**config.mk**
```make
export PLATFORM = ihp-sg13g2
export DESIGN_NAME = keypad_scan_driver
export DESIGN_NICKNAME = d
export VERILOG_FILES = /design/src/rtl/kp_pkg.sv /design/src/rtl/mod_m_counter.sv /design/src/rtl/keypad_scan_driver.sv
export SDC_FILE = /design/constraint.sdc
export NUM_CORES = 1
export LEC_CHECK = 0
export BUFFER_PORTS_ARGS = -buffer_cell sg13g2_buf_2
export CAP_MARGIN = 20
export CORE_MARGIN = 17
export CORE_UTILIZATION = 42
export DETAILED_ROUTE_END_ITERATION = 12
export GPL_TIMING_DRIVEN = 0
export PLACE_DENSITY = 0.59
export SLEW_MARGIN = 0
export SYNTH_ARGS = -nofsm -noshare
export SYNTH_HDL_FRONTEND = slang
export SYNTH_SLANG_ARGS = --single-unit
```
**constraint.sdc**
```tcl
create_clock -name clk -period 2.8 [get_ports clk]
set_clock_uncertainty 0.2 [all_clocks]
set_input_delay 0.42 -clock clk [delete_from_list [all_inputs] [get_ports clk]]
set_output_delay 0.42 -clock clk [all_outputs]
set_load 0.005 [all_outputs]
```
**src/rtl/kp_pkg.sv**
```systemverilog
// Shared types and constants for the 4x4 keypad scanner.
package kp_pkg;

    typedef enum logic [1:0] {SCAN, DEBOUNCE, PRESSED} kp_state_t;

    localparam int NUM_COLS = 4;
    localparam int NUM_ROWS = 4;
    localparam logic [3:0] ROW_IDLE = 4'hF;

    // Lowest-numbered row that is pulled low; only meaningful when rows != ROW_IDLE.
    function automatic logic [1:0] first_low(input logic [3:0] rows);
        logic [1:0] idx;
        idx = 2'd0;
        for (int i = NUM_ROWS - 1; i >= 0; i--) begin
            if (!rows[i]) idx = 2'(i);
        end
        return idx;
    endfunction

endpackage

```
**src/rtl/mod_m_counter.sv**
```systemverilog
// Free-running modulo-M counter; max_tick is high for one clk every M clocks.
module mod_m_counter #(
    parameter int M = 10,
    parameter int N = (M > 1) ? $clog2(M) : 1
) (
    input  logic clk,
    input  logic rst,
    output logic max_tick
);

    logic [N-1:0] count;

    always_ff @(posedge clk or posedge rst) begin
        if (rst)
            count <= '0;
        else if (count == N'(M - 1))
            count <= '0;
        else
            count <= count + N'(1);
    end

    assign max_tick = (count == N'(M - 1));

endmodule

```
**src/rtl/keypad_scan_driver.sv**
```systemverilog
// 4x4 matrix keypad scanner: strobes active-low columns, debounces press and
// release on scan ticks, and reports the first detected key with a valid pulse.
//
// state    | meaning
// SCAN     | stepping columns one per tick, looking for any low row
// DEBOUNCE | column frozen, counting stable low ticks on the captured row
// PRESSED  | key accepted and held, counting idle ticks until release
module keypad_scan_driver
    import kp_pkg::*;
#(
    parameter int SCAN_DIV  = 200_000,
    parameter int DEB_TICKS = 5
) (
    input  logic       clk,
    input  logic       rst,
    input  logic [3:0] row,
    output logic [3:0] col,
    output logic [3:0] key_code,
    output logic       key_valid,
    output logic       key_held
);

    localparam logic [3:0] DEB_LAST = 4'(DEB_TICKS);

    logic       tick;
    logic [3:0] row_m, row_s;

    kp_state_t  state, state_next;
    logic [1:0] col_idx, col_idx_next;
    logic [1:0] row_idx, row_idx_next;
    logic [3:0] cnt, cnt_next, cnt_inc;
    logic [3:0] col_next;
    logic [3:0] key_code_next;
    logic       key_valid_next;
    logic       key_held_next;

    mod_m_counter #(.M(SCAN_DIV)) u_tick (
        .clk      (clk),
        .rst      (rst),
        .max_tick (tick)
    );

    // rows are pulled up, so the synchroniser idles at all-ones
    always_ff @(posedge clk or posedge rst) begin
        if (rst) begin
            row_m <= ROW_IDLE;
            row_s <= ROW_IDLE;
        end else begin
            row_m <= row;
            row_s <= row_m;
        end
    end

    always_ff @(posedge clk or posedge rst) begin
        if (rst) begin
            state     <= SCAN;
            col_idx   <= 2'd0;
            row_idx   <= 2'd0;
            cnt       <= 4'd0;
            col       <= 4'b1110;
            key_code  <= 4'd0;
            key_valid <= 1'b0;
            key_held  <= 1'b0;
        end else begin
            state     <= state_next;
            col_idx   <= col_idx_next;
            row_idx   <= row_idx_next;
            cnt       <= cnt_next;
            col       <= col_next;
            key_code  <= key_code_next;
            key_valid <= key_valid_next;
            key_held  <= key_held_next;
        end
    end

    always_comb begin
        state_next     = state;
        col_idx_next   = col_idx;
        row_idx_next   = row_idx;
        cnt_next       = cnt;
        key_code_next  = key_code;
        key_valid_next = 1'b0;
        key_held_next  = key_held;
        cnt_inc        = cnt + 4'd1;

        if (tick) begin
            case (state)
                SCAN: begin
                    if (row_s == ROW_IDLE) begin
                        col_idx_next = col_idx + 2'd1;
                    end else begin
                        row_idx_next = first_low(row_s);
                        if (DEB_LAST == 4'd1) begin
                            state_next     = PRESSED;
                            key_code_next  = {row_idx_next, col_idx};
                            key_valid_next = 1'b1;
                            key_held_next  = 1'b1;
                            cnt_next       = 4'd0;
                        end else begin
                            state_next = DEBOUNCE;
                            cnt_next   = 4'd1;
                        end
                    end
                end
                DEBOUNCE: begin
                    if (!row_s[row_idx]) begin
                        if (cnt_inc == DEB_LAST) begin
                            state_next     = PRESSED;
                            key_code_next  = {row_idx, col_idx};
                            key_valid_next = 1'b1;
                            key_held_next  = 1'b1;
                            cnt_next       = 4'd0;
                        end else begin
                            cnt_next = cnt_inc;
                        end
                    end else begin
                        state_next   = SCAN;
                        cnt_next     = 4'd0;
                        col_idx_next = col_idx + 2'd1;
                    end
                end
                PRESSED: begin
                    // any low row, including a second key, restarts the release count
                    if (row_s == ROW_IDLE) begin
                        if (cnt_inc == DEB_LAST) begin
                            state_next    = SCAN;
                            key_held_next = 1'b0;
                            col_idx_next  = col_idx + 2'd1;
                            cnt_next      = 4'd0;
                        end else begin
                            cnt_next = cnt_inc;
                        end
                    end else begin
                        cnt_next = 4'd0;
                    end
                end
                default: begin
                    state_next   = SCAN;
                    col_idx_next = 2'd0;
                    cnt_next     = 4'd0;
                end
            endcase
        end

        col_next = ~(4'b0001 << col_idx_next);
    end

endmodule

```
; Yosys cells after proc, flatten, opt, wreduce, memory -nomap -nowiden
; Index checks and enable logic that the tools add are counted.
[word_totals]
ff_bits = 46
latchBits = 0
mem_bits_rw = 0
romBits = 0
input_bits = 6
out_inout_bits = 10
word_cells = 70
n_memories = 0
[classes]
add_sub_neg = 3
n_mul = 0
div_mod_pow = 0
magnitude_cmp = 1
eq_ne = 11
n_shift = 1
n_mux = 33
bitwise = 3
reduce_logical = 7
[ops]
columns = operator, count
row1 = two-way mux 2 bit, 14
row2 = adder 18 x 1 -> 18 bit (second input constant), 1
row3 = equality test 18 bit (second input constant), 1
row4 = two-way mux 18 bit, 1
row5 = two-way mux 4 bit, 4
row6 = one-hot mux 2 bit (3 select lines), 2
row7 = one-hot mux 4 bit (3 select lines), 1
row8 = inequality test 2 bit (second input constant), 5
row9 = two-way mux 1 bit, 9
row10 = AND reduction 6 bit, 1
row11 = AND reduction 5 bit, 1
row12 = adder 4 x 1 -> 4 bit (second input constant), 1
row13 = equality test 4 x 3 -> 1 bit (second input constant), 1
row14 = equality test 4 bit (second input constant), 1
row15 = NOT 4 bit, 1
row16 = AND reduction 4 bit, 1
row17 = left shift 1 x 2 -> 4 bit (first input constant), 1
row18 = less-than comparator 2 x 3 -> 1 bit (second input constant), 1
row19 = inequality test 3 bit (second input constant), 1
row20 = AND reduction 3 bit, 1
row21 = adder 2 x 1 -> 2 bit (second input constant), 1
row22 = binary-select mux 1 bit (select 2 bit), 1
row23 = equality test 2 x 1 -> 1 bit (second input constant), 1
row24 = equality test 2 bit (second input constant), 1
row25 = 5 further kinds, 6

; Depth between registers and ports, before layout
; Gate-level depths: netlist of run 1.
[depth]
ltp_word = 8
ltp_mapped = 8
mapped_depth_nobuf = 6

; By module
; Synthesis of run 1 repeated with hierarchy kept, for this count alone.
[hier_totals]
hier_cells = 217
area_unflattened_um2 = 4016.9
[by_module_without_submodules]
columns = mod, n_inst, cells_per_inst, area_each_um2
row1 = keypad_scan_driver, 1, 132, 2425.7
row2 = mod_m_counter, 1, 85, 1591.2

; Worst setup path before layout of run 1
; Ideal clock, no wire load.
[synth_timing]
path_kind = register to register
from = reg u_tick.count[0]
to = reg key_code[0]
setup_time_ps = 122
arrival_time_ps = 1174
required_ps = 2478
path_slack_ps = 1304
path_stages_with_launch = 7
path_buffers = 1
synth_period_minus_slack_ps = 1496
path_cell_list = dfrbpq_1 and4_1 nand2_1 or3_1 buf_4 nor4_2 mux2_1
[synth_via]
elab_chain_len = 2
[synth_rtl]
columns = item, line_no
row1 = "start, declared", mod_m_counter.sv:11  ; logic [N-1:0] count;
row2 = "start signal, assigned", mod_m_counter.sv:19  ; count <= count + N'(1);
row3 = equality test 18 bit, mod_m_counter.sv:22  ; assign max_tick = (count == N'(M - 1));
row4 = AND reduction 4 bit (no line), --
row5 = "end signal, assigned", keypad_scan_driver.sv:70  ; key_code <= key_code_next;
row6 = "end, declared", keypad_scan_driver.sv:18  ; output logic [3:0] key_code,
; No other way between the ends.
; A chain may end at the register's enable or synchronous reset.

; Worst setup path in the final report of run 1
[layout_timing]
from = reg u_tick.count[0]
to = reg row_idx[0]
[layout_via]
elab_chain_len = 2
[layout_rtl]
columns = item, line_no
row1 = equality test 18 bit, mod_m_counter.sv:22
row2 = AND reduction 3 bit (no line), --
row3 = "end signal, assigned", keypad_scan_driver.sv:67  ; row_idx <= row_idx_next;
row4 = "end, declared", keypad_scan_driver.sv:30  ; logic [1:0] row_idx, row_idx_next;
; No other way between the ends.

==> results_dict.tcl, run 1 <==
set metrics [dict create \
    max_stage_delay_ns 0.25 \
    synth_xor_area_share_pct 5.81 \
    hold_viol_final 0 \
    finalCritPeriodShare_pct 64.2 \
    synth.area.mux_share_pct 3.44 \
    finalSetupTns_ns 0 \
    clk_pin_slew_worst_paths_ns 0.04 \
    coreArea_sq_um 8530 \
    routed_wl_um 5240 \
    ir_drop_mv 2.84 \
    cts_tree "done" \
    min_period_ns 1.80 \
    preCtsSetupSlack_ns 0.988 \
    drv_fanout 0 \
    slew_headroom_pct 81.2 \
    synth_most_common_cell "dfrbpq_1" \
    num_tap_cells 0 \
    worst_hold_slack_ns 0.00216 \
    syn_area_sq_um 3740 \
    die_h_um 128 \
    cts_hold_buf 3 \
    status "finished clean" \
    syn_to_final_growth_pct 10.7 \
    p_leak_nw 292 \
    arrival_ns 1.71 \
    ys_ff_latch 46 \
    nets 242 \
    grt_start_max_net_pins 9 \
    synth_compound_area_share_pct 7.60 \
    clockBufferDepth 2 \
    cp-start-kind "register" \
    vias 1392 \
    via_per_inst 5.90 \
    critPathMaxFanout 8 \
    start_util_pct 43.9 \
    ys_top_cells_by_count "46 x dfrbpq_1, 22 x nor2_1, 17 x inv_1" \
    yosys-top-cells-area "dfrbpq_1 60%, nor2_1 4.3%, xnor2_1 3.5%" \
    dp_hpwl_um 3750 \
    synth_comb_area_leader "simple AND/OR/NAND/NOR gates" \
    drc 0 \
    fin_total_pwr_mw 1.16 \
    placedCellCount 222 \
    cts_setup_buffers 0 \
    stdcell_count 236 \
    htreeDepth 3 \
    synth.avg_cell_area_sq_um 19.0 \
    grt_usage_pct 4.92 \
    synth_top_area_share_pct 60.2 \
    cts_root_buf "buf_4" \
    gp_congestion 0.467 \
    wl_per_cell_um 22.2 \
    powerDensity_nw_per_um2 280 \
    io-pin-count 16 \
    post_cts_resized 0 \
    num_rows 24 \
    diodes 0 \
    grt_pass1_vias 1421 \
    synth_simple_gate_area_share_pct 19.9 \
    synth_cell_types 30 \
    post-route-util_pct 48.6 \
    post_dp_cell_area_sq_um 3950 \
    worstPathCellList "and4_1 > nand2_1 > or3_1 > buf_4 > buf_2 > buf_1 > nor3_1 > mux2_1" \
    insertion_delay_ns 0.23 \
    die_area_sq_um 16500 \
    yosysWarnings 1 \
    slew_violations 0 \
    syn_nets 203 \
    gr-total-overflow 0 \
    finalInstanceArea_sq_um 4140 \
    endpoint_kind "register" \
    clock-sinks 46 \
    required_ns 2.71 \
    drt_iter0_drc 55 \
    ys_seq_area_share_pct 60.2 \
    setup_violations 0 \
    synth_top_area_cell "dfrbpq_1" \
    criticalPathCategory "register to register" \
    drtAntennaViolNets 0 \
    antenna_found_initial 0 \
    slowest_stage "and4_1" \
    drv_cap 0 \
    setup_ws_ns 1.00 \
    firstDrtPassIters 4 \
    port_buffers 15 \
    max_freq_mhz 556 \
    cts_buffers 9 \
    hold_path_class "register to register" \
    rsz0062_at_grt "false" \
    drive_gt1_share_pct 12.7 \
    tightest_slew_ns 0.472 \
    die_x_um 128 \
    postSynthCellCount 197 \
    synth_ff_type "dfrbpq_1" \
    grt_first_pass_wirelength_um 8640 \
]
## metal layers
metal   GRT usage, %  wire, um  share of wire (%)
Metal2          12.4      2850                 54
Metal3          7.79      2380                 45
Metal4             0        18               0.34
Metal5             0         0                  0
## path summary, 6_finish.rpt
check	start	endpoint	slack (ns)	cells after the start
max	u_tick.count[0]	row_idx[0]	1.00	8
min	row_m[0]	row_s[0]	0.002	0
max reg2reg	u_tick.count[0]	row_idx[0]	1.00	8
min reg2reg	row_m[0]	row_s[0]	0.002	0
max in group asynchronous	rst	row_m[2]	1.72	4
min in group asynchronous	rst	col_idx[0]	0.38	3
## power breakdown
part	switching [mW]	internal, mW
clock network	0.136	0.120
registers	0.00206	0.882
logic	0.0125	0.00818
total	0.150	1.01
## layout by cell type, fill, tap and decap left out, types with 4 or more instances in the layout
master / count
nor2_1: 22
dfrbpq_1: 46
buf_2: 16
buf_4: 10
nand2b_1: 5
buf_1: 10
o21ai_1: 14
mux2_1: 5
xor2_1: 6
nand3_1: 7
and2_1: 4
inv_1: 19
nor2b_1: 4
nand2_1: 16
xnor2_1: 9
nor3_1: 6
a21oi_1: 8
## worst max-delay path: cells and delay by family (launching register included)
family        cells  cell delay (ns)
simple gates      4             0.73
buf+inv           3             0.31
flops             1             0.23
mux               1             0.21
## cell type report
type / instances / area [sq um]
buffer: 2 / 23.6
clock buffer: 9 / 131
clock inverter: 2 / 10.9
fill: 492 / 4390
inverter: 17 / 92.5
multi-input combinational: 132 / 1380
sequential: 46 / 2250
timing repair buffer: 28 / 258
## registers in the layout, summed over array words and instances, names as in the netlist
register / flops
row_s: 4
col_idx: 2
row_idx: 2
key_held: 1
state: 2
u_tick.count: 18
key_valid: 1
cnt: 4
col: 4
row_m: 4
key_code: 4
## cells by family after synthesis
| group | Yosys count |
|---|---|
| and+or+nand+nor | 82 |
| DFF | 46 |
| AOI/OAI and AO/OA | 29 |
| buffers and inverters | 19 |
| xor gates and xnor gates | 15 |
| muxes | 6 |
Note: power is estimated with default switching activity, not from simulation.
==> run 2: changes to the inputs <==
==> constraint.sdc (replaced) <==
create_clock -name clk -period 1.81 [get_ports clk]
set_clock_uncertainty 0.2 [all_clocks]
set_input_delay 0.2715 -clock clk [delete_from_list [all_inputs] [get_ports clk]]
set_output_delay 0.2715 -clock clk [all_outputs]
set_load 0.005 [all_outputs]
==> results_dict.tcl, run 2 (same netlist as run 1, synthesis figures left out) <==
set metrics [dict create \
    status "finished clean" \
    rsz0062_at_grt "false" \
    cp-start-kind "register" \
    routed_wl_um 5350 \
    critPathMaxFanout 8 \
    max_stage_delay_ns 0.25 \
    fin_total_pwr_mw 1.80 \
    num-fill-cells 485 \
    p_comb_share_pct 2.1 \
    drt_iter0_drc 57 \
    grt_pass1_vias 1447 \
    grt_usage_pct 5.00 \
    finalInstanceArea_sq_um 4240 \
    dr_wl_metal3_um 2380 \
    top_register "u_tick.count" \
    slew_headroom_pct 86.5 \
    register_area_sq_um 2250 \
    endpoint_kind "register" \
    clockBufferDepth 2 \
    stdcell_count 242 \
    num_rows 24 \
    num_tap_cells 0 \
    via_per_inst 5.90 \
    die_area_sq_um 16500 \
    drv_cap 0 \
    hold_path_class "register to register" \
    wl_metal4_um 31 \
    vias 1429 \
    drive_gt1_share_pct 14.5 \
    die_h_um 128 \
    io-pin-count 16 \
    required_ns 1.72 \
    nets 248 \
    placedCellCount 222 \
    switchingPower_mw 0.234 \
    cpLargestDelayFamily "simple AND/OR/NAND/NOR gates" \
    powerDensity_nw_per_um2 425 \
    ir_drop_mv 3.18 \
    pwr-share-clk_pct 22.0 \
    cts_tree "done" \
    final_common_cell "dfrbpq_1" \
    hold_viol_final 0 \
    final_cell_mix "46 x dfrbpq_1, 22 x nor2_1, 19 x inv_1, 19 x buf_2, 16 x nand2_1" \
    min_period_ns 1.65 \
    post_dp_cell_area_sq_um 3950 \
    arrival_ns 1.57 \
    dp_hpwl_um 3750 \
    cp_common_cell "buf_2" \
    path_buf_inv 3 \
    coreArea_sq_um 8530 \
    max_freq_mhz 604 \
    wl_per_cell_um 22.1 \
    multi_input_area_sq_um 1380 \
    tightest_slew_ns 0.338 \
    metal2_length_um 2940 \
    diodes 0 \
    firstDrtPassIters 4 \
    finalCritPeriodShare_pct 91.4 \
    clk_pin_slew_worst_paths_ns 0.04 \
    drc 0 \
    clock-sinks 46 \
    worst_hold_slack_ns 0.00120 \
    cts_buffers 9 \
    htreeDepth 3 \
    largest_register_ffs 18 \
    internal_power_mw 1.57 \
    cts_root_buf "buf_4" \
    grt_first_pass_wirelength_um 8790 \
    antenna_found_initial 0 \
    swShare_pct 13.0 \
    seqPwrFrac_pct 75.9 \
    gr-total-overflow 0 \
    syn_to_final_growth_pct 13.2 \
    start_util_pct 43.9 \
    grt_start_max_net_pins 9 \
    port_buffers 15 \
    p_leak_nw 288 \
    die_x_um 128 \
    criticalPathCategory "register to register" \
    insertion_delay_ns 0.23 \
    drtAntennaViolNets 0 \
    slowest_stage "and4_2" \
    slew_violations 0 \
    drv_fanout 0 \
    gp_congestion 0.467 \
    worstPathCellList "and4_2 > nand2_1 > or3_1 > buf_4 > buf_2 > buf_2 > nor3_2 > mux2_1" \
    setup_violations 0 \
]
-- run 2: per-layer routing --
layer   global-route usage [%]  share of wire (%)  up-vias
Metal1                       -                  -      799
Metal2                    12.8                 55      617
Metal3                    7.77                 45       13
Metal4                       0               0.58        0
Metal5                       0                  0        -
-- run 2: area by class of cell --
cell class                      count  share of cell area, %
Buffer                              2                  0.557
Clock buffer                        9                   3.08
Clock inverter                      2                  0.257
Inverter                           17                   2.18
Multi-Input combinational cell    132                   32.7
Sequential cell                    46                   53.2
Timing Repair Buffer               34                   8.09
-- run 2: repair_timing --
| item | 4_1_cts | 5_1_grt |
|---|---|---|
| cloned | 0 | 0 |
| resized for setup | 1 | 2 |
| hold buffers | 7 | 0 |
| pin swaps | 1 | 1 |
| endpoints found under the setup margin | 4 | 5 |
| hold endpoints to repair | 7 | 0 |
| setup buffers | 2 | 0 |
-- run 2: through the flow --
| step | setup slack [ns] | setup TNS (ns) | util [%] |
|---|---|---|---|
| final | 0.155 | 0 | 49.7 |
| after detailed placement | -0.00200 | -0.00200 | 46.3 |
| after floorplan | 0.314 | 0 | - |
| after CTS | 0.0582 | 0 | 49.6 |
| after global routing | 0.00149 | 0 | 49.7 |
| after global placement | -0.0385 | -1.33 | 45.5 |
-- run 2: power groups by stage --
stage / logic, mW / clock network, mW / registers, mW
after floorplan: 0.0158 / 0 / 1.38
after global placement: 0.0233 / 0 / 1.39
after detailed placement: 0.0285 / 0 / 1.38
after CTS: 0.0379 / 0.413 / 1.37
after global routing: 0.0420 / 0.450 / 1.37
final: 0.0375 / 0.397 / 1.37
-- run 2: path summary, 6_finish.rpt --
| kind | from | slack [ns] | cells past startpoint | endpoint |
|---|---|---|---|---|
| min in group asynchronous | rst | 0.23 | 3 | col_idx[0] |
| worst min-delay path | row_m[0] | 0.001 | 0 | row_s[0] |
| worst max-delay path | u_tick.count[0] | 0.16 | 8 | row_idx[0] |
| max in group asynchronous | rst | 0.88 | 4 | cnt[2] |
| worst min register to register | row_m[0] | 0.001 | 0 | row_s[0] |
| worst max register to register | u_tick.count[0] | 0.16 | 8 | row_idx[0] |
==> run 3: changes to the inputs <==
--- a/config.mk
+++ b/config.mk
@@ -5,6 +5,7 @@
 export SDC_FILE = /design/constraint.sdc
 export NUM_CORES = 1
 export LEC_CHECK = 0
+export ABC_AREA = 1
 export BUFFER_PORTS_ARGS = -buffer_cell sg13g2_buf_2
 export CAP_MARGIN = 20
 export CORE_MARGIN = 17
==> results_dict.tcl, run 3 <==
set metrics [dict create \
    diodes 0 \
    finalCritPeriodShare_pct 93.6 \
    grt_pass1_vias 1510 \
    worst_hold_slack_ns -0.00122 \
    num-fill-cells 495 \
    die_x_um 127 \
    largest_register_ffs 18 \
    final_cell_mix "49 x inv_1, 43 x dfrbpq_1, 27 x buf_1, 22 x nor2_1, 17 x nand2_1" \
    gr-total-overflow 0 \
    ys_ff_latch 46 \
    grt_first_pass_wirelength_um 8570 \
    stdcell_count 272 \
    setup_violations 0 \
    syn_nets 218 \
    num_tap_cells 0 \
    max_freq_mhz 590 \
    slew_headroom_pct 87.7 \
    postSynthCellCount 212 \
    grt_start_max_net_pins 9 \
    cp-start-kind "register" \
    coreArea_sq_um 8400 \
    drc 0 \
    dp_hpwl_um 3720 \
    finalInstanceArea_sq_um 4270 \
    p_leak_nw 274 \
    ir_drop_mv 6.17 \
    via_per_inst 5.43 \
    post-route-util_pct 50.8 \
    hold_viol_final 1 \
    num_rows 24 \
    drt_iter0_drc 82 \
    drv_cap 0 \
    endpoint_kind "register" \
    ys_top_cells_by_count "47 x inv_1, 46 x dfrbpq_1, 23 x nor2_1" \
    final_common_cell "inv_1" \
    insertion_delay_ns 0.23 \
    drive_gt1_share_pct 14.3 \
    clk_pin_slew_worst_paths_ns 0.04 \
    drv_fanout 0 \
    cts_root_buf "buf_4" \
    die_area_sq_um 16200 \
    yosysWarnings 1 \
    io-pin-count 16 \
    cts_buffers 9 \
    nets 278 \
    vias 1476 \
    top_register "u_tick.count" \
    arrival_ns 1.61 \
    clockBufferDepth 2 \
    synth_ff_type "dfrbpq_1" \
    synth_top_area_share_pct 61.7 \
    firstDrtPassIters 4 \
    powerDensity_nw_per_um2 423 \
    p_comb_share_pct 1.9 \
    required_ns 1.73 \
    port_buffers 15 \
    syn_to_final_growth_pct 16.7 \
    swShare_pct 13.3 \
    violations "hold timing" \
    critPathMaxFanout 5 \
    routed_wl_um 5350 \
    antenna_found_initial 0 \
    cts_tree "done" \
    yosys-top-cells-area "dfrbpq_1 62%, inv_1 7.0%, nor2_1 4.6%" \
    pwr-share-clk_pct 22.4 \
    post_dp_cell_area_sq_um 3840 \
    criticalPathCategory "register to register" \
    ys_seq_area_share_pct 61.7 \
    syn_area_sq_um 3650 \
    gp_congestion 0.456 \
    fin_total_pwr_mw 1.81 \
    drtAntennaViolNets 0 \
    placedCellCount 234 \
    die_h_um 127 \
    tightest_slew_ns 0.309 \
    status "finished with violations" \
    clock-sinks 46 \
    synth_most_common_cell "inv_1" \
    synth.avg_cell_area_sq_um 17.2 \
    seqPwrFrac_pct 75.8 \
    wl_per_cell_um 19.7 \
    min_period_ns 1.70 \
    start_util_pct 43.5 \
    synth_cell_types 23 \
    htreeDepth 3 \
    synth_top_area_cell "dfrbpq_1" \
    hold_path_class "register to register" \
    internal_power_mw 1.57 \
    finalSetupTns_ns 0 \
    slew_violations 0 \
    switchingPower_mw 0.240 \
    grt_usage_pct 4.84 \
]
==> run 3: power by group through the flow <==
stage          registers [mW]  logic [mW]  clock network [mW]
5_1_grt                  1.37      0.0378               0.450
2_1_floorplan            1.38      0.0145                   0
3_3_place_gp             1.39      0.0220                   0
4_1_cts                  1.37      0.0343               0.415
3_5_place_dp             1.38      0.0266                   0
6_report                 1.37      0.0339               0.404
==> run 3: worst paths after layout <==
path                                 start          endpoint  slack [ns]  cells past startpoint
max                        u_tick.count[1]  u_tick.count[17]        0.11                     10
min                               row_m[2]          row_s[2]      -0.001                      0
max reg2reg                u_tick.count[1]  u_tick.count[17]        0.11                     10
min reg2reg                       row_m[2]          row_s[2]      -0.001                      0
max in group asynchronous              rst            cnt[0]        0.83                      4
min in group asynchronous              rst        col_idx[0]        0.26                      3
==> run 3: what timing repair did <==
item | 4_1_cts | 5_1_grt
setup endpoints to repair | 7 | 20
endpoints found under the hold margin | 6 | 0
pin swaps | 1 | 7
setup buffers | 2 | 19
hold buffers | 6 | 0
resized for setup | 2 | 6
==> run 3: logic make-up after synthesis <==
family	Yosys count	share of synthesized area, %
xor+xnor	11	4.37
simple gates	81	19.5
buf+inv	47	7.00
flops	46	61.7
mux	1	0.497
compound gates	26	6.95
==> run 3: metrics by stage <==
| step | hold WS, ns | setup WS [ns] |
|---|---|---|
| 6_report | -0.00122 | 0.115 |
| 5_1_grt | 0.00617 | -0.0289 |
| 4_1_cts | 0.00161 | -0.0263 |
| 3_5_place_dp | -0.0158 | -0.118 |
| 3_3_place_gp | -0.0158 | -0.0944 |
| 2_1_floorplan | -0.0164 | 0.121 |
==> run 3: area by class of cell <==
class | count | area, sq um | share of cell area, %
Sequential cell | 46 | 2260 | 53.0
Multi-Input combinational cell | 119 | 1170 | 27.4
Timing Repair Buffer | 49 | 439 | 10.3
Inverter | 47 | 256 | 6.00
Clock buffer | 9 | 131 | 3.06
Clock inverter | 2 | 10.9 | 0.255
==> run 3: per-layer routing <==
metal | vias up | GRT usage (%) | wire length [um]
Metal1 | 830 | - | -
Metal2 | 642 | 11.9 | 2970
Metal3 | 4 | 7.90 | 2360
Metal4 | 0 | 0 | 23
Metal5 | - | 0 | 0
==> run 3: critical path: stages (launching register included) <==
cell and delay [ns]:
dfrbpq_2 0.20, nand2_2 0.06, nor3_2 0.14, nand4_1 0.18, nor3_2 0.15, nand4_1 0.11, buf_2 0.10, nor3_2 0.14
nand3_1 0.16, nand2b_2 0.05, nor2b_2 0.09
